Note: the PDK is modified. The flow below ran on ASAP7 with modified .lib files, in which the cells' delays, pin capacitances and power were randomly rescaled. The results are therefore not those of the original ASAP7. The other PDK files (.lef, .gds, wire RC) are unchanged.

[config.mk]
export PLATFORM = asap7
export DESIGN_NAME = ad7606_emulator
export DESIGN_NICKNAME = d
export VERILOG_FILES = /design/src/rtl/ad7606_emulator.sv
export SDC_FILE = /design/constraint.sdc
export NUM_CORES = 1
export LEC_CHECK = 0
export BC_NLDM_LIB_FILES = /design/modified/asap7sc7p5t_AO_RVT_FF_nldm_211120.lib /design/modified/asap7sc7p5t_INVBUF_RVT_FF_nldm_220122.lib /design/modified/asap7sc7p5t_OA_RVT_FF_nldm_211120.lib /design/modified/asap7sc7p5t_SIMPLE_RVT_FF_nldm_211120.lib /design/modified/asap7sc7p5t_SEQ_RVT_FF_nldm_220123.lib
export CORE_MARGIN = 1.2
export CORE_UTILIZATION = 57
export CORNER = BC
export DETAILED_ROUTE_END_ITERATION = 12
export DONT_BUFFER_PORTS = 1
export PLACE_DENSITY = 0.76
export SLEW_MARGIN = 5
export SYNTH_ARGS = -nofsm -noshare
export SYNTH_HDL_FRONTEND = slang
export SYNTH_SLANG_ARGS = --single-unit
[constraint.sdc]
# times in ps, capacitances in fF
create_clock -name clk_i -period 160 [get_ports clk_i]
set_input_delay 32 -clock clk_i [delete_from_list [all_inputs] [get_ports clk_i]]
set_output_delay 32 -clock clk_i [all_outputs]
set_load 2 [all_outputs]
[src/rtl/ad7606_emulator.sv]
// AD7606 responder model: convert/busy/read parallel interface with a deterministic data pattern.
// Each served word is {channel[2:0], snapshot[12:0]}, where snapshot is the
// conversion sequence number.
`timescale 1ns/1ps
module ad7606_emulator #(
    parameter int unsigned CHANNELS   = 8,
    parameter int unsigned TCONV_BASE = 800,
    parameter int unsigned CNT_W      = 16
) (
    input  logic        clk_i,
    input  logic        reset_i,
    input  logic        convst_i,
    input  logic        cs_i,
    input  logic        rd_i,
    input  logic [2:0]  os_i,
    output logic        busy_o,
    output logic [15:0] db_o,
    output logic        db_oe_o,
    output logic        frstdata_o
);

    typedef enum logic [1:0] {StIdle, StConvert, StReady} state_t;

    localparam logic [CNT_W-1:0] TCONV   = CNT_W'(TCONV_BASE);
    localparam logic [3:0]       LAST_CH = 4'(CHANNELS - 1);

    // [0] first sync flop, [1] synchronized level, [2] previous level for edge detect
    logic [2:0] convst_sync;
    logic [2:0] cs_sync;
    logic [2:0] rd_sync;

    state_t           state;
    logic [CNT_W-1:0] conv_cnt;
    logic [12:0]      sample_cnt;
    logic [12:0]      snapshot;
    logic [3:0]       ch_ptr;

    logic             convst_rise;
    logic             rd_fall;
    logic             rd_rise;
    logic             cs_active;
    logic [2:0]       os_lat;
    logic [CNT_W-1:0] conv_load;

    // Synchronize the asynchronous pins; reset parks them at their inactive levels
    always_ff @(posedge clk_i) begin
        if (reset_i) begin
            convst_sync <= 3'b000;
            cs_sync     <= 3'b111;
            rd_sync     <= 3'b111;
        end else begin
            convst_sync <= {convst_sync[1:0], convst_i};
            cs_sync     <= {cs_sync[1:0], cs_i};
            rd_sync     <= {rd_sync[1:0], rd_i};
        end
    end

    // Edge decodes and conversion length; os=7 is an invalid code and runs as os=0
    always_comb begin
        convst_rise = convst_sync[1] & ~convst_sync[2];
        rd_fall     = ~rd_sync[1] & rd_sync[2];
        rd_rise     = rd_sync[1] & ~rd_sync[2];
        cs_active   = ~cs_sync[1];
        os_lat      = (os_i == 3'd7) ? 3'd0 : os_i;
        conv_load   = TCONV << os_lat;
        db_oe_o     = ~cs_sync[1] & ~rd_sync[1];
    end

    // Conversion/readout FSM with registered outputs; convst has priority over rd
    always_ff @(posedge clk_i) begin
        if (reset_i) begin
            state      <= StIdle;
            conv_cnt   <= '0;
            sample_cnt <= '0;
            snapshot   <= '0;
            ch_ptr     <= '0;
            busy_o     <= 1'b0;
            db_o       <= '0;
            frstdata_o <= 1'b0;
        end else begin
            case (state)
                StIdle: begin
                    if (convst_rise) begin
                        state      <= StConvert;
                        conv_cnt   <= conv_load;
                        db_o       <= '0;
                        frstdata_o <= 1'b0;
                    end else if (cs_active && rd_fall) begin
                        db_o       <= '0;
                        frstdata_o <= 1'b0;
                    end
                end
                StConvert: begin
                    // busy rises one edge after entry and falls once the count is spent
                    if (conv_cnt == '0) begin
                        busy_o     <= 1'b0;
                        snapshot   <= sample_cnt;
                        sample_cnt <= sample_cnt + 13'd1;
                        ch_ptr     <= '0;
                        state      <= StReady;
                    end else begin
                        busy_o   <= 1'b1;
                        conv_cnt <= conv_cnt - 1'b1;
                    end
                end
                StReady: begin
                    if (convst_rise) begin
                        // Abandon the remaining words and restart
                        state      <= StConvert;
                        conv_cnt   <= conv_load;
                        db_o       <= '0;
                        frstdata_o <= 1'b0;
                    end else if (cs_active && rd_fall) begin
                        db_o       <= {ch_ptr[2:0], snapshot};
                        frstdata_o <= (ch_ptr == 4'd0);
                    end else if (cs_active && rd_rise) begin
                        frstdata_o <= 1'b0;
                        ch_ptr     <= ch_ptr + 4'd1;
                        if (ch_ptr == LAST_CH) begin
                            state <= StIdle;
                        end
                    end
                end
                default: state <= StIdle;
            endcase
        end
    end

endmodule

[asap7_excerpts/config.mk]
# Some lines of asap7/config.mk
# The design's config.mk overrides what is set with ?=.
export DONT_USE_CELLS          = *x1p*_ASAP7* *xp*_ASAP7*
export DONT_USE_CELLS          += SDF* ICG*
export IO_PLACER_H             ?= M4
export IO_PLACER_V             ?= M5
export PLACE_DENSITY ?= 0.60
export MIN_ROUTING_LAYER       ?= M2
export MIN_CLK_ROUTING_LAYER   ?= M4
export MAX_ROUTING_LAYER       ?= M7
[asap7_excerpts/tech.lef]
# Some lines of asap7/lef/asap7_tech_1x_201209.lef
LAYER M2
  TYPE ROUTING ;
  DIRECTION HORIZONTAL ;
  WIDTH 0.018 ;
  PITCH 0.045 0.036 ;
END M2
LAYER M3
  TYPE ROUTING ;
  DIRECTION VERTICAL ;
  PITCH 0.036 ;
  WIDTH 0.018 ;
END M3
LAYER M4
  TYPE ROUTING ;
  DIRECTION HORIZONTAL ;
  PITCH 0.048 ;
  WIDTH 0.024 ;
END M4
LAYER M5
  TYPE ROUTING ;
  DIRECTION VERTICAL ;
  PITCH 0.048 ;
  WIDTH 0.024 ;
END M5
LAYER M6
  TYPE ROUTING ;
  DIRECTION HORIZONTAL ;
  PITCH 0.064 ;
  WIDTH 0.032 ;
END M6
LAYER M7
  TYPE ROUTING ;
  DIRECTION VERTICAL ;
  PITCH 0.064 ;
  WIDTH 0.032 ;
  TYPE ROUTING ;
  DIRECTION VERTICAL ;
END M7
# Some lines of asap7/lef/asap7sc7p5t_28_R_1x_220121a.lef
SITE asap7sc7p5t
  CLASS CORE ;
  SIZE 0.054 BY 0.270 ;
END asap7sc7p5t
[asap7_excerpts/setRC.tcl]
# Some lines of asap7/setRC.tcl
# Resistance in kohm and capacitance in fF, per um of wire. Final timing uses extracted values instead.
set_layer_rc -layer M2 -resistance 4.62311E-02 -capacitance 1.84542E-01
set_layer_rc -layer M3 -resistance 3.63251E-02 -capacitance 1.53955E-01
set_layer_rc -layer M4 -resistance 2.03083E-02 -capacitance 1.89434E-01
set_layer_rc -layer M5 -resistance 1.93005E-02 -capacitance 1.71593E-01
set_layer_rc -layer M6 -resistance 1.18619E-02 -capacitance 1.76146E-01
set_layer_rc -layer M7 -resistance 1.25311E-02 -capacitance 1.47030E-01
set_wire_rc -signal -resistance 3.23151E-02 -capacitance 1.73323E-01
set_wire_rc -clock -resistance 5.13971E-02 -capacitance 1.44549E-01
[asap7_excerpts/modified/cells.lib]
/* modified .lib: these are not the original PDK's values */
/* Excerpt of the modified library that the flow read. Cells: for some kinds of gate, the type with
   the most instances after synthesis of run 1. It also covers part of the worst setup path after
   layout of run 1. Delay tables are given for some arcs of that path, cut to the rows and columns
   near its slews and loads. The other tables are samples, cut to their first index points. All
   files have the units and conditions of the first. Everything else is left out. */
/* /design/modified/asap7sc7p5t_AO_RVT_FF_nldm_211120.lib (modified) */
library (asap7sc7p5t_AO_RVT_FF_nldm_211120) {
  delay_model : table_lookup;
  capacitive_load_unit (1,ff);
  leakage_power_unit : "1pW";
  time_unit : "1ps";
  voltage_unit : "1V";
  nom_voltage : 0.77;
  lu_table_template (delay_template_7x7_x1) {
    variable_1 : input_net_transition;
    variable_2 : total_output_net_capacitance;
  }
  power_lut_template (power_template_7x7_x1) {
    variable_1 : input_transition_time;
    variable_2 : total_output_net_capacitance;
  }
  cell (AOI21x1_ASAP7_75t_R) {
    area : 0.11664;
    leakage_power () {
      value : 164.009;
    }
    pin (Y) {
      direction : output;
      function : "(!A1 * !B) + (!A2 * !B)";
      timing () {
        related_pin : "A1";
        timing_sense : negative_unate;
        timing_type : combinational;
        cell_rise (delay_template_7x7_x1) {
          index_1 ("5, 10");
          index_2 ("0.36, 0.72, 1.44");
          values ( \
            "4.95356, 5.81363, 7.45236", \
            "5.73393, 6.69007, 8.35719" \
          );
        }
      }
      internal_power () {
        related_pin : "B";
        when : "(!A1 * !A2)";
        rise_power (power_template_7x7_x1) {
          index_1 ("5, 10, 20");
          index_2 ("0.36, 0.72, 1.44");
          values ( \
            "0.483952, 0.491077, 0.498482", \
            "0.475808, 0.479761, 0.486734", \
            "0.482133, 0.483547, 0.486084" \
          );
        }
      }
    }
    pin (A1) {
      direction : input;
      capacitance : 0.892649;
    }
    pin (A2) {
      direction : input;
      capacitance : 0.784634;
    }
    pin (B) {
      direction : input;
      capacitance : 0.893966;
    }
  }
}
/* /design/modified/asap7sc7p5t_INVBUF_RVT_FF_nldm_220122.lib (modified) */
library (asap7sc7p5t_INVBUF_RVT_FF_nldm_211120) {
  lu_table_template (delay_template_7x7_x1) {
    variable_1 : input_net_transition;
    variable_2 : total_output_net_capacitance;
  }
  cell (BUFx2_ASAP7_75t_R) {
    area : 0.0729;
    leakage_power () {
      value : 200.921;
    }
    pin (Y) {
      direction : output;
      function : "A";
    }
    pin (A) {
      direction : input;
      capacitance : 0.530879;
    }
  }
  cell (BUFx3_ASAP7_75t_R) {
    area : 0.08748;
    pin (Y) {
      direction : output;
      function : "A";
      timing () {
        related_pin : "A";
        timing_sense : positive_unate;
        timing_type : combinational;
        cell_rise (delay_template_7x7_x1) {
          index_1 ("5, 10, 20");
          index_2 ("5.76, 11.52, 23.04");
          values ( \
            "12.6114, 16.7569, 24.7773", \
            "13.7782, 17.9178, 25.9393", \
            "15.9076, 20.0136, 28.0378" \
          );
        }
      }
    }
    pin (A) {
      direction : input;
      capacitance : 0.638032;
    }
  }
  cell (INVx1_ASAP7_75t_R) {
    area : 0.04374;
    leakage_power () {
      value : 52.8382;
    }
    pin (Y) {
      direction : output;
      function : "!A";
      timing () {
        related_pin : "A";
        timing_sense : negative_unate;
        timing_type : combinational;
        cell_rise (delay_template_7x7_x1) {
          index_1 ("5, 10");
          index_2 ("0.72, 1.44");
          values ( \
            "4.47881, 6.18182", \
            "5.75337, 7.632" \
          );
        }
      }
    }
    pin (A) {
      direction : input;
      capacitance : 0.724739;
    }
  }
}
/* /design/modified/asap7sc7p5t_OA_RVT_FF_nldm_211120.lib (modified) */
library (asap7sc7p5t_OA_RVT_FF_nldm_211120) {
  lu_table_template (delay_template_7x7_x1) {
    variable_1 : input_net_transition;
    variable_2 : total_output_net_capacitance;
  }
  cell (OA21x2_ASAP7_75t_R) {
    area : 0.10206;
    leakage_power () {
      value : 280.591;
    }
    pin (Y) {
      direction : output;
      function : "(A1 * B) + (A2 * B)";
      timing () {
        related_pin : "A1";
        timing_sense : positive_unate;
        timing_type : combinational;
        cell_rise (delay_template_7x7_x1) {
          index_1 ("5, 10");
          index_2 ("1.44, 2.88, 5.76");
          values ( \
            "14.0443, 16.3166, 20.209", \
            "15.3566, 17.6295, 21.5188" \
          );
        }
      }
    }
    pin (A1) {
      direction : input;
      capacitance : 0.680193;
    }
    pin (A2) {
      direction : input;
      capacitance : 0.713339;
    }
    pin (B) {
      direction : input;
      capacitance : 0.699953;
    }
  }
}
/* /design/modified/asap7sc7p5t_SIMPLE_RVT_FF_nldm_211120.lib (modified) */
library (asap7sc7p5t_SIMPLE_RVT_FF_nldm_250407) {
  lu_table_template (delay_template_7x7) {
    variable_1 : input_net_transition;
    variable_2 : total_output_net_capacitance;
  }
  power_lut_template (power_template_7x7) {
    variable_1 : input_transition_time;
    variable_2 : total_output_net_capacitance;
  }
  cell (AND2x2_ASAP7_75t_R) {
    area : 0.08748;
    pin (Y) {
      direction : output;
      function : "(A * B)";
      timing () {
        related_pin : "B";
        timing_sense : positive_unate;
        timing_type : combinational;
        cell_rise (delay_template_7x7) {
          index_1 ("5, 10, 20");
          index_2 ("1.44, 2.88");
          values ( \
            "11.4966, 13.4806", \
            "12.6458, 14.6212", \
            "14.7525, 16.7268" \
          );
        }
      }
    }
    pin (A) {
      direction : input;
      capacitance : 0.486353;
    }
    pin (B) {
      direction : input;
      capacitance : 0.496229;
    }
  }
  cell (AND3x1_ASAP7_75t_R) {
    area : 0.08748;
    cell_leakage_power : 99.3027;
    leakage_power () {
      value : 99.3027;
    }
    pin (Y) {
      direction : output;
      function : "(A * B * C)";
    }
    pin (A) {
      direction : input;
      capacitance : 0.561857;
    }
    pin (B) {
      direction : input;
      capacitance : 0.526704;
    }
    pin (C) {
      direction : input;
      capacitance : 0.555059;
    }
  }
  cell (AND4x1_ASAP7_75t_R) {
    area : 0.10206;
    pin (Y) {
      direction : output;
      function : "(A * B * C * D)";
      timing () {
        related_pin : "C";
        timing_sense : positive_unate;
        timing_type : combinational;
        cell_rise (delay_template_7x7) {
          index_1 ("10, 20, 40");
          index_2 ("1.44, 2.88, 5.76");
          values ( \
            "19.6457, 23.4642, 30.0979", \
            "20.7748, 24.5904, 31.2311", \
            "22.5847, 26.4856, 33.2179" \
          );
        }
      }
      timing () {
        related_pin : "D";
        timing_sense : positive_unate;
        timing_type : combinational;
        cell_rise (delay_template_7x7) {
          index_1 ("5, 10, 20");
          index_2 ("1.44, 2.88");
          values ( \
            "19.298, 23.1232", \
            "19.7674, 23.5878", \
            "20.5887, 24.4063" \
          );
        }
      }
    }
    pin (A) {
      direction : input;
      capacitance : 0.565527;
    }
    pin (B) {
      direction : input;
      capacitance : 0.527919;
    }
    pin (C) {
      direction : input;
      capacitance : 0.526415;
    }
    pin (D) {
      direction : input;
      capacitance : 0.541848;
    }
  }
  cell (AND5x2_ASAP7_75t_R) {
    area : 0.2916;
    pin (Y) {
      direction : output;
      function : "(A * B * C * D * E)";
      timing () {
        related_pin : "E";
        timing_sense : positive_unate;
        timing_type : combinational;
        cell_rise (delay_template_7x7) {
          index_1 ("10, 20, 40");
          index_2 ("5.76, 11.52");
          values ( \
            "29.0069, 36.1882", \
            "29.9806, 37.1616", \
            "31.3728, 38.5672" \
          );
        }
      }
    }
    pin (A) {
      direction : input;
      capacitance : 0.934502;
    }
    pin (B) {
      direction : input;
      capacitance : 0.893196;
    }
    pin (C) {
      direction : input;
      capacitance : 0.920535;
    }
    pin (D) {
      direction : input;
      capacitance : 0.891897;
    }
    pin (E) {
      direction : input;
      capacitance : 0.881818;
    }
  }
  cell (NAND2x1_ASAP7_75t_R) {
    area : 0.08748;
    cell_leakage_power : 104.423;
    leakage_power () {
      value : 104.423;
    }
    pin (Y) {
      direction : output;
      function : "(!A) + (!B)";
      timing () {
        related_pin : "A";
        timing_sense : negative_unate;
        timing_type : combinational;
        cell_rise (delay_template_7x7) {
          index_1 ("5, 10");
          index_2 ("0.72, 1.44");
          values ( \
            "6.20395, 7.80576", \
            "7.51518, 9.12656" \
          );
        }
      }
      internal_power () {
        related_pin : "B";
        rise_power (power_template_7x7) {
          index_1 ("5, 10, 20");
          index_2 ("0.72, 1.44, 2.88");
          values ( \
            "0.440286, 0.481375, 0.518971", \
            "0.401567, 0.437216, 0.478681", \
            "0.387879, 0.409205, 0.437816" \
          );
        }
      }
    }
    pin (A) {
      direction : input;
      capacitance : 0.809235;
    }
    pin (B) {
      direction : input;
      capacitance : 0.810412;
    }
  }
  cell (NOR2x1_ASAP7_75t_R) {
    area : 0.08748;
    cell_leakage_power : 61.4697;
    leakage_power () {
      value : 61.4697;
    }
    pin (Y) {
      direction : output;
      function : "(!A * !B)";
      timing () {
        related_pin : "A";
        timing_sense : negative_unate;
        timing_type : combinational;
        cell_rise (delay_template_7x7) {
          index_1 ("5, 10, 20");
          index_2 ("0.72, 1.44, 2.88");
          values ( \
            "4.8051, 6.14292, 8.75952", \
            "5.6682, 7.04872, 9.67841", \
            "6.78015, 8.42611, 11.3481" \
          );
        }
      }
    }
    pin (A) {
      direction : input;
      capacitance : 1.19838;
    }
    pin (B) {
      direction : input;
      capacitance : 1.21461;
    }
  }
  cell (OR3x1_ASAP7_75t_R) {
    area : 0.08748;
    cell_leakage_power : 121.587;
    leakage_power () {
      value : 121.587;
    }
    pin (Y) {
      direction : output;
      function : "(A) + (B) + (C)";
      timing () {
        related_pin : "A";
        timing_sense : positive_unate;
        timing_type : combinational;
        cell_rise (delay_template_7x7) {
          index_1 ("5, 10");
          index_2 ("0.72, 1.44");
          values ( \
            "6.19103, 7.48098", \
            "7.06316, 8.35475" \
          );
        }
      }
    }
    pin (A) {
      direction : input;
      capacitance : 0.627547;
    }
    pin (B) {
      direction : input;
      capacitance : 0.58866;
    }
    pin (C) {
      direction : input;
      capacitance : 0.620417;
    }
  }
  cell (XNOR2x2_ASAP7_75t_R) {
    area : 0.16038;
    cell_leakage_power : 379.738;
    leakage_power () {
      value : 379.738;
    }
    pin (Y) {
      direction : output;
      function : "(A * B) + (!A * !B)";
      timing () {
        related_pin : "B";
        timing_sense : non_unate;
        timing_type : combinational;
        cell_rise (delay_template_7x7) {
          index_1 ("10, 20");
          index_2 ("1.44, 2.88, 5.76");
          values ( \
            "18.9208, 20.8923, 24.4305", \
            "21.2126, 23.1829, 26.7238" \
          );
        }
      }
    }
    pin (A) {
      direction : input;
      capacitance : 0.790035;
    }
    pin (B) {
      direction : input;
      capacitance : 0.740468;
    }
  }
}
/* /design/modified/asap7sc7p5t_SEQ_RVT_FF_nldm_220123.lib (modified) */
library (asap7sc7p5t_SEQ_RVT_FF_nldm_220123) {
  lu_table_template (delay_template_7x7) {
    variable_1 : input_net_transition;
    variable_2 : total_output_net_capacitance;
  }
  power_lut_template (passive_power_template_7x1) {
    variable_1 : input_transition_time;
  }
  cell (DFFHQNx1_ASAP7_75t_R) {
    area : 0.2916;
    leakage_power () {
      value : 272.763;
    }
    pin (QN) {
      direction : output;
      function : "IQN";
      timing () {
        related_pin : "CLK";
        timing_sense : non_unate;
        timing_type : rising_edge;
        cell_rise (delay_template_7x7) {
          index_1 ("5, 10, 20");
          index_2 ("0.72, 1.44, 2.88");
          values ( \
            "19.9154, 21.8809, 25.0944", \
            "20.8434, 22.7854, 26.0026", \
            "22.3561, 24.3227, 27.5357" \
          );
        }
      }
    }
    pin (CLK) {
      direction : input;
      capacitance : 0.386287;
      internal_power () {
        when : "(!D * !QN)";
        fall_power (passive_power_template_7x1) {
          index_1 ("5, 10");
          values ( \
            "0.919722, 0.912298" \
          );
        }
      }
    }
    pin (D) {
      direction : input;
      capacitance : 0.459799;
    }
    ff (IQN,IQNN) {
      clocked_on : "CLK";
      next_state : "!D";
    }
  }
}
Results with the modified .lib:
# --- Use of the excerpt's cells after synthesis of run 1 ---
synth_cell_usage:
  columns: ["cell", "n", "area_um2"]
  rows:
  - ["DFFHQNx1", 74, 21.578]
  - ["INVx1", 48, 2.100]
  - ["NAND2x1", 40, 3.499]
  - ["AND3x1", 29, 2.537]
  - ["AOI21x1", 28, 3.266]
  - ["BUFx2", 24, 1.750]
  - ["OA21x2", 22, 2.245]
  - ["AND2x2", 22, 1.925]
  - ["OR3x1", 19, 1.662]
  - ["AND4x1", 17, 1.735]
  - ["XNOR2x2", 11, 1.764]
  - ["NOR2x1", 11, 0.962]
  - ["BUFx3", 5, 0.437]
  - ["AND5x2", 1, 0.292]
  - ["types not in the excerpt (16)", 59, 7.028]
  - ["total", 410, 52.780]

# --- Worst setup path after layout of run 1, arc by arc ---
# Loads are pin plus wire capacitance. Wire resistance can move a delay away from a plain table lookup.
layout_path_start:
  path_type: "register to register"
  launch_clk_at_ps: 33.7
layout_arcs:
  columns: ["cell", "pins", "edge_in_out", "input_wire_delay_ps", "input_transition_ps", "fanout", "load_cap_fF", "cell_delay_ps", "t_out_ps"]
  rows:
  - ["DFFHQNx1", "CLK->QN", "rise->rise", 0.0, 18.3, 3, 2.11, 25.5, 59.2]
  - ["AND4x1", "D->Y", "rise->rise", 0.1, 12.7, 3, 2.22, 21.9, 81.2]
  - ["AND5x2", "E->Y", "rise->rise", 0.3, 15.5, 4, 3.90, 27.0, 108.5]
  - ["BUFx3", "A->Y", "rise->rise", 0.6, 15.6, 11, 7.08, 15.7, 124.8]
  - ["AND4x1", "C->Y", "rise->rise", 0.3, 14.0, 2, 2.37, 22.5, 147.6]
  - ["XNOR2x2", "B->Y", "rise->rise", 0.1, 16.3, 1, 0.67, 19.3, 167.1]
  - ["AND2x2", "B->Y", "rise->rise", 0.1, 5.8, 1, 0.53, 10.4, 177.6]
layout_path_end:
  t_arrival_ps: 177.6
  required_ps: 188.6
  path_slack_ps: 11.0

Results with the modified .lib:
==> results.cfg, run 1 <==
[clocking]
cts_buffers = 9
clk_path_buf_depth = 2
tritoncts = built
clk_pin_slew_ps = 20
clockRootBuffer = BUFx2
cts_sinks = 74
h-tree-depth = 3
clkLatencyLatePin_ps = 34
cts.repair.resized = 0
post-cts-setup-buffers = 0

[setup_path]
crit_family = simple AND/OR/NAND/NOR gates
critPathMaxStageDelay_ps = 27
end_kind = flip-flop
r2r_slack_ps = 11
crit_slowest_cell = AND5x2
crit_buf_inv = 1
worst_ep_required_time_ps = 189
critPathArrivalTime_ps = 178
crit_path_cell_trace = AND4x1 -> AND5x2 -> BUFx3 -> AND4x1 -> XNOR2x2 -> AND2x2
crit_fanout = 11
cpMostUsedCell = AND4x1
start_kind = flip-flop
timing_worst_setup_path_type = flip-flop to flip-flop

[logic_synthesis]
synth_nets = 418
synthCells = 410
yosys-top-cells-area = DFFHQNx1 41%, NAND2x1 6.6%, AOI21x1 6.2%
synthesis.area_um2 = 52.8
synth_top_cell_by_area = DFFHQNx1
yosys.area.top_type_share_pct = 40.9
synth_cell_types = 30
seq_area_frac_synth_pct = 40.9
synth_warnings = 1
synth.ff_latch_count = 74
syn-mean-instance-area_um2 = 0.129

[pwr]
ir_drop_mv = 7.77
power_density_nw_per_um2 = 30700
leakagePower_nw = 71.0

[layout]
final_nets = 424
syn_to_final_growth_pct = 7.49
num_antenna_cells = 0
drive_gt1_share_pct = 29.3

[timing]
fmax_mhz = 6710
fin_worst_skew_ps = 3.82
finalWorstSetupSlack_ps = 11.0
hold_viol = 0
fin_crit_ps = 149
tightestPinTransition_ps = 67.3
finalMaxSlewViolations = 0
fin_crit_sh_pct = 93.1
fin_tns_setup_ps = 0
rsz0062_at_grt = false
setup_viol = 0
slew_headroom_pct = 79.0

[route]
route.detailed.drc = 0
routed_wl_um = 882
vias_per_cell = 7.02
first_pass_iters = 4
dr.first_iter.drc_count = 88
vias = 3440
postRouteAntennaNets = 0
wl_per_cell_um = 1.80

[die]
initial_core_util_pct = 58.4
die-area_um2 = 145
io_pins = 27
chipWidth_um = 12.0
row_count = 35
die_h_um = 12.0
core_um2 = 90.3

[global_routing]
first_global_vias = 3057
grt_usage_pct = 7.48
grt_pass1_wl_mm = 1.46
grt_overflow = 0
grt_max_degree = 34

[placed_design]
dp_hpwl_um = 608
gp_congestion = 0.551
io_buffers = 0
preCtsSetupSlack_ps = 10.9

[run]
drv_cap = 0

[outcome]
outcome = finished, final reports clean

[worst_hold_path]
hold_path.class = input pin to flip-flop
state kept, by name, indices dropped and copies added, names as in the netlist:
| name | cells |
|---|---|
| conv_cnt | 16 |
| db_o | 16 |
| sample_cnt | 13 |
| snapshot | 13 |
| ch_ptr | 4 |
| convst_sync | 3 |
| rd_sync | 3 |
| cs_sync | 2 |
| state | 2 |
| busy_o | 1 |
| frstdata_o | 1 |
cells by family (layout without fill, tap and decap cells):
family / count (synthesis) / in the layout / share of synthesized area (%)
AO/OA/AOI/OAI: 94 / 94 / 20.3
XOR/XNOR: 13 / 13 / 3.95
buffers and inverters: 77 / 87 / 8.12
flip-flops: 74 / 74 / 40.9
AND/OR/NAND/NOR: 152 / 152 / 26.7
synth_stat cells (all sizes together):
cell and number:
AND3 29, OA211 17, OAI22 1, OA21 22, OR3 19, AOI21 28
AO32 3, AND5 5, AO221 1, NAND2 40, OR4 2, AOI211 1
AO21 11, OAI21 5, BUF 29, OR2 4, AOI221 1, DFFHQN 74
AND2 23, AND4 17, OA221 1, XOR2 2, NOR2 11, NOR3 2
XNOR2 11, INV 48, AO33 3
layout by cell type, fill, tap and decap left out, types with 4 or more instances in the layout:
| master | netlist | layout |
|---|---|---|
| AND3x1 | 29 | 29 |
| OAI21x1 | 5 | 5 |
| INVx1 | 48 | 48 |
| AND4x1 | 17 | 17 |
| BUFx3 | 5 | 16 |
| XNOR2x2 | 11 | 11 |
| OR3x1 | 19 | 19 |
| NAND2x1 | 40 | 40 |
| AOI21x1 | 28 | 28 |
| OR2x2 | 4 | 4 |
| BUFx2 | 24 | 14 |
| OA211x2 | 17 | 17 |
| NOR2x1 | 11 | 11 |
| BUFx6f | 0 | 4 |
| OA21x2 | 22 | 22 |
| AND5x1 | 4 | 4 |
| AO21x1 | 11 | 11 |
| AND2x2 | 22 | 22 |
| DFFHQNx1 | 74 | 74 |
through the flow:
step	power [mW]	area (µm²)	instances	hold WS, ps	utilization, %
2_1_floorplan	1.20	52.8	410	17.7	-
3_3_place_gp	1.22	54.5	470	19.4	60.3
3_5_place_dp	1.22	54.5	470	19.6	60.3
4_1_cts	1.74	56.7	489	0.494	62.7
5_1_grt	1.78	56.7	490	0.636	62.8
6_report	1.74	56.7	490	4.27	62.8
power by group:
part	total [mW]	leakage [nW]	switching, mW	internal, mW
clock network	0.546	3.60	0.216	0.330
registers	0.929	21.8	0.0145	0.915
logic	0.267	45.6	0.121	0.145
cell type report:
cell class	instances	area, µm²
inverter	48	2.10
fill	459	33.6
timing repair buffer	24	2.20
clock inverter	2	0.131
clock buffer	13	1.76
tap	70	2.04
multi-input combinational	259	26.9
sequential	74	21.6
metal layers:
layer	global-route usage (%)	vias up	wire (µm)	share of wire, %
M5	2.09	0	22	2.5
M7	0	-	0	0
M4	2.16	26	64	7.3
M2	17.4	1845	358	41
M1	-	1404	-	-
M3	14.8	165	435	49
M6	0	0	0	0
worst paths after layout:
kind,start,cells after the start,endpoint
setup reg to reg,conv_cnt[11],6,sample_cnt[6]
hold reg to reg,rd_sync[0],1,rd_sync[1]
hold / removal,reset_i,2,conv_cnt[7]
setup / recovery,conv_cnt[11],6,sample_cnt[6]
timing repair:
| item | in CTS | in global routing |
|---|---|---|
| endpoints found under the hold margin | 25 | 2 |
| hold buffers | 4 | 1 |
| setup endpoints to repair | 0 | 0 |
Note: power is estimated with default switching activity, not from simulation.
==> run 2, diff against run 1 <==
- CORE_ASPECT_RATIO: default -> 0.7
- HOLD_SLACK_MARGIN: default -> 3.0
Results with the modified .lib:
==> results.cfg, run 2 (same netlist as run 1, synthesis figures left out) <==
[timing]
finalWorstSetupSlack_ps = 4.92
hold_viol = 0
fin_worst_skew_ps = 2.48
setup_viol = 0
rsz0062_at_grt = false
fin_crit_sh_pct = 96.9
fin_crit_ps = 155
finalMaxSlewViolations = 0
fin_tns_setup_ps = 0
tightestPinTransition_ps = 81.8
fmax_mhz = 6450
slew_headroom_pct = 74.5

[placed_design]
io_buffers = 0
gp_congestion = 0.580
dp_cells = 457
dp_hpwl_um = 640
preCtsSetupSlack_ps = 5.92

[layout]
mostFrequentLayoutCells = 74 x DFFHQNx1, 49 x INVx1, 40 x NAND2x1, 29 x AND3x1, 28 x AOI21x1
final_nets = 424
num-fill-cells = 445
syn_to_final_growth_pct = 6.33
largestRegisters = conv_cnt x16, db_o x16
num_antenna_cells = 0
final_core_util_pct = 62.6
drive_gt1_share_pct = 29.2
final_common_cell = DFFHQNx1
stdcell_count = 479

[pwr]
p_int_mw = 1.35
ir_drop_mv = 6.36
p_sw_share_pct = 20.1
pwr-share-comb_pct = 15.4
power_density_nw_per_um2 = 30000
clkPwrFrac_pct = 29.0
leakagePower_nw = 70.0
switchingPower_mw = 0.338
power_frac_seq_pct = 55.6
p_total_mw = 1.69

[setup_path]
crit_family = simple AND/OR/NAND/NOR gates
critPathMaxStageDelay_ps = 34
reg2reg_depth = 6
timing_worst_setup_path_type = flip-flop to flip-flop
crit_start = conv_cnt[11]
worst_ep_required_time_ps = 190
critPathArrivalTime_ps = 186
start_kind = flip-flop
crit_buf_inv = 1
worstSetupPathDepth = 6
crit_fanout = 15
r2r_slack_ps = 5
r2r-start = conv_cnt[11]
crit_slowest_cell = AND5x2
r2r-end = snapshot[4]
endpoint = snapshot[4]
crit_path_cell_trace = AND4x1 -> AND5x2 -> NAND2x1 -> BUFx3 -> NAND2x1 -> OA211x2
cpMostUsedCell = NAND2x1
end_kind = flip-flop

[route]
postRouteAntennaNets = 0
routed_wl_um = 895
vias = 3512
dr.first_iter.drc_count = 96
wl_per_cell_um = 1.87
route.detailed.drc = 0
first_pass_iters = 2
vias_per_cell = 7.33

[die]
io_pins = 27
die_h_um = 10.5
chipWidth_um = 13.9
die-area_um2 = 145
core_um2 = 89.6
row_count = 29
initial_core_util_pct = 58.9

[global_routing]
grt_usage_pct = 7.76
grt_max_degree = 34
grt_overflow = 0
first_global_vias = 3045
grt_pass1_wl_mm = 1.46

[clocking]
tritoncts = built
h-tree-depth = 3
clk_path_buf_depth = 2
cts_buffers = 9
clkLatencyLatePin_ps = 35
clockRootBuffer = BUFx4
clk_pin_slew_ps = 12
post-cts-setup-buffers = 0
cts.repair.resized = 0
cts_sinks = 74

[run]
drv_cap = 0

[outcome]
outcome = finished, final reports clean

[worst_hold_path]
hold_path.class = input pin to flip-flop
-- run 2: through the flow --
step	hold slack, ps	instance area, µm²
after CTS	3.08	56.0
after global routing	3.63	56.1
after global placement	18.7	54.0
after detailed placement	18.4	54.0
final	5.76	56.1
after floorplan	17.7	52.8
-- run 2: final cells by class --
cell class                      instances  area (µm²)  area share (%)
Multi-Input combinational cell        259        26.9            48.0
Clock inverter                          3       0.175           0.312
Timing Repair Buffer                   24        2.13            3.79
Inverter                               48        2.10            3.74
Sequential cell                        74        21.6            38.5
Tap cell                               58        1.69            3.01
Clock buffer                           13        1.53            2.73
-- run 2: worst min path at each step --
stage,startpoint,endpoint,slack [ps],cells after the start
after global placement,cs_sync[0],cs_sync[1],19,1
after global routing,reset_i,sample_cnt[8],4,2
after detailed placement,cs_sync[0],cs_sync[1],18,1
after floorplan,cs_sync[0],cs_sync[1],18,1
final,reset_i,sample_cnt[8],6,2
after CTS,reset_i,conv_cnt[7],3,2
-- run 2: power by group through the flow --
| stage | combinational [mW] | sequential [mW] | clock [mW] |
|---|---|---|---|
| 2_1_floorplan | 0.235 | 0.963 | 0 |
| 3_3_place_gp | 0.246 | 0.964 | 0 |
| 3_5_place_dp | 0.248 | 0.964 | 0 |
| 4_1_cts | 0.257 | 0.937 | 0.493 |
| 5_1_grt | 0.269 | 0.937 | 0.514 |
| 6_report | 0.260 | 0.937 | 0.488 |
-- run 2: per-layer routing --
metal	vias to the layer above	share of wire [%]	wire (µm)	global-route usage [%]
M7	-	0	0	0
M3	191	41	365	12.8
M1	1405	-	-	-
M4	26	12	105	3.95
M6	0	0	0	0
M2	1890	45	407	19.9
M5	0	1.8	16	1.62
-- run 2: what timing repair did --
item	4_1_cts	5_1_grt
hold endpoints to repair	25	2
hold buffers	5	1
setup endpoints to repair	0	0
==> run 3, diff against run 2 <==
- CORE_ASPECT_RATIO: 0.7 -> 0.6
- PLACE_DENSITY: 0.76 -> default
- PLACE_DENSITY_LB_ADDON: default -> 0.15
Results with the modified .lib:
==> results.cfg, run 3 (same netlist as run 1, synthesis figures left out) <==
[clocking]
cts_sinks = 74
cts_buffers = 9
post-cts-setup-buffers = 0
clk_pin_slew_ps = 11
clk_path_buf_depth = 2
clockRootBuffer = BUFx4
h-tree-depth = 3
tritoncts = built
clkLatencyLatePin_ps = 34

[setup_path]
r2r-start = conv_cnt[11]
timing_worst_setup_path_type = flip-flop to flip-flop
crit_fanout = 13
r2r-end = conv_cnt[5]
crit_start = conv_cnt[11]
endpoint = conv_cnt[5]
critPathArrivalTime_ps = 186
end_kind = flip-flop
reg2reg_depth = 6
worst_ep_required_time_ps = 192
start_kind = flip-flop
r2r_slack_ps = 6

[placed_design]
placed_area_um2 = 54.0
dp_cells = 455
gp_congestion = 0.548
preCtsSetupSlack_ps = 4.03
io_buffers = 0
dp_hpwl_um = 663

[global_routing]
grt_overflow = 0
first_global_vias = 3112
grt_usage_pct = 8.03
grt_pass1_wl_mm = 1.53
grt_max_degree = 34

[die]
io_pins = 27
die-area_um2 = 146
core_um2 = 90.1
chipWidth_um = 14.8
initial_core_util_pct = 58.5
row_count = 27
die_h_um = 9.85

[route]
route.detailed.drc = 0
wl_per_cell_um = 1.98
routed_wl_um = 944
route.m3.wl_um = 402
vias_per_cell = 7.43
postRouteAntennaNets = 0
first_pass_iters = 2
dr.first_iter.drc_count = 90
m4_length_um = 95
vias = 3537
wl_m2_um = 424

[worst_hold_path]
hold_path.class = input pin to flip-flop

[timing]
fmax_mhz = 6490
fin_worst_skew_ps = 1.70
hold-worst-slack_ps = 5.71
tightestPinTransition_ps = 88.2
fin_crit_sh_pct = 96.3
setup_viol = 0
finalWorstSetupSlack_ps = 5.96
fin_tns_setup_ps = 0
rsz0062_at_grt = false
slew_headroom_pct = 72.4
hold_viol = 0
fin_crit_ps = 154
finalMaxSlewViolations = 0

[layout]
largestRegisters = conv_cnt x16, db_o x16
fin_area_um2 = 56.1
final_core_util_pct = 62.2
final_common_cell = DFFHQNx1
final_nets = 425
stdcell_count = 476
mostFrequentLayoutCells = 74 x DFFHQNx1, 49 x INVx1, 39 x NAND2x1, 29 x AND3x1, 28 x AOI21x1
drive_gt1_share_pct = 29.6
num_antenna_cells = 0
syn_to_final_growth_pct = 6.24

[pwr]
power_density_nw_per_um2 = 29900
leakagePower_nw = 70.4
ir_drop_mv = 7.39
p_total_mw = 1.67

[run]
drv_cap = 0

[outcome]
outcome = finished, final reports clean
## run 3: timing repair
item | in CTS | in global routing
endpoints found under the setup margin | 0 | 7
gates resized for setup | 0 | 1
endpoints found under the hold margin | 25 | 0
hold buffers | 5 | 0
## run 3: worst min path at each step
| stage | from | to | slack (ps) | cells after the start |
|---|---|---|---|---|
| 3_5_place_dp | rd_sync[0] | rd_sync[1] | 20 | 1 |
| 4_1_cts | reset_i | conv_cnt[7] | 4 | 2 |
| 2_1_floorplan | cs_sync[0] | cs_sync[1] | 18 | 1 |
| 3_3_place_gp | convst_sync[0] | convst_sync[1] | 20 | 1 |
| 5_1_grt | reset_i | conv_cnt[8] | 4 | 2 |
| 6_report | reset_i | conv_cnt[8] | 6 | 2 |
## run 3: layout make-up
| class | count | area [µm²] |
|---|---|---|
| inverters | 48 | 2.10 |
| flip-flops and latches | 74 | 21.6 |
| fillers | 486 | 34.1 |
| multi-input cells | 259 | 27.0 |
| well taps | 54 | 1.57 |
| repair buffers | 25 | 2.23 |
| clock buffers | 15 | 1.57 |
| clock inverters | 1 | 0.0437 |
## run 3: report_power, final
| group | leakage [nW] | switching, mW | internal (mW) |
|---|---|---|---|
| clock network | 2.81 | 0.189 | 0.275 |
| registers | 21.8 | 0.0142 | 0.922 |
| logic | 45.8 | 0.128 | 0.146 |
| total | 70.4 | 0.331 | 1.34 |
## run 3: metal layers
layer	vias up	share of wire [%]	track usage, %
M1	1407	-	-
M3	197	43	13.4
M4	29	10	3.20
M5	0	2.3	2.03
M2	1904	45	20.6
M7	-	0	0
M6	0	0	0
## run 3: worst max-delay path, stage by stage, from the launching register on
cell	delay (ps)
DFFHQNx1	25
AND4x1	23
AND5x2	35
OAI21x1	14
BUFx3	18
OA221x2	19
OA21x2	14
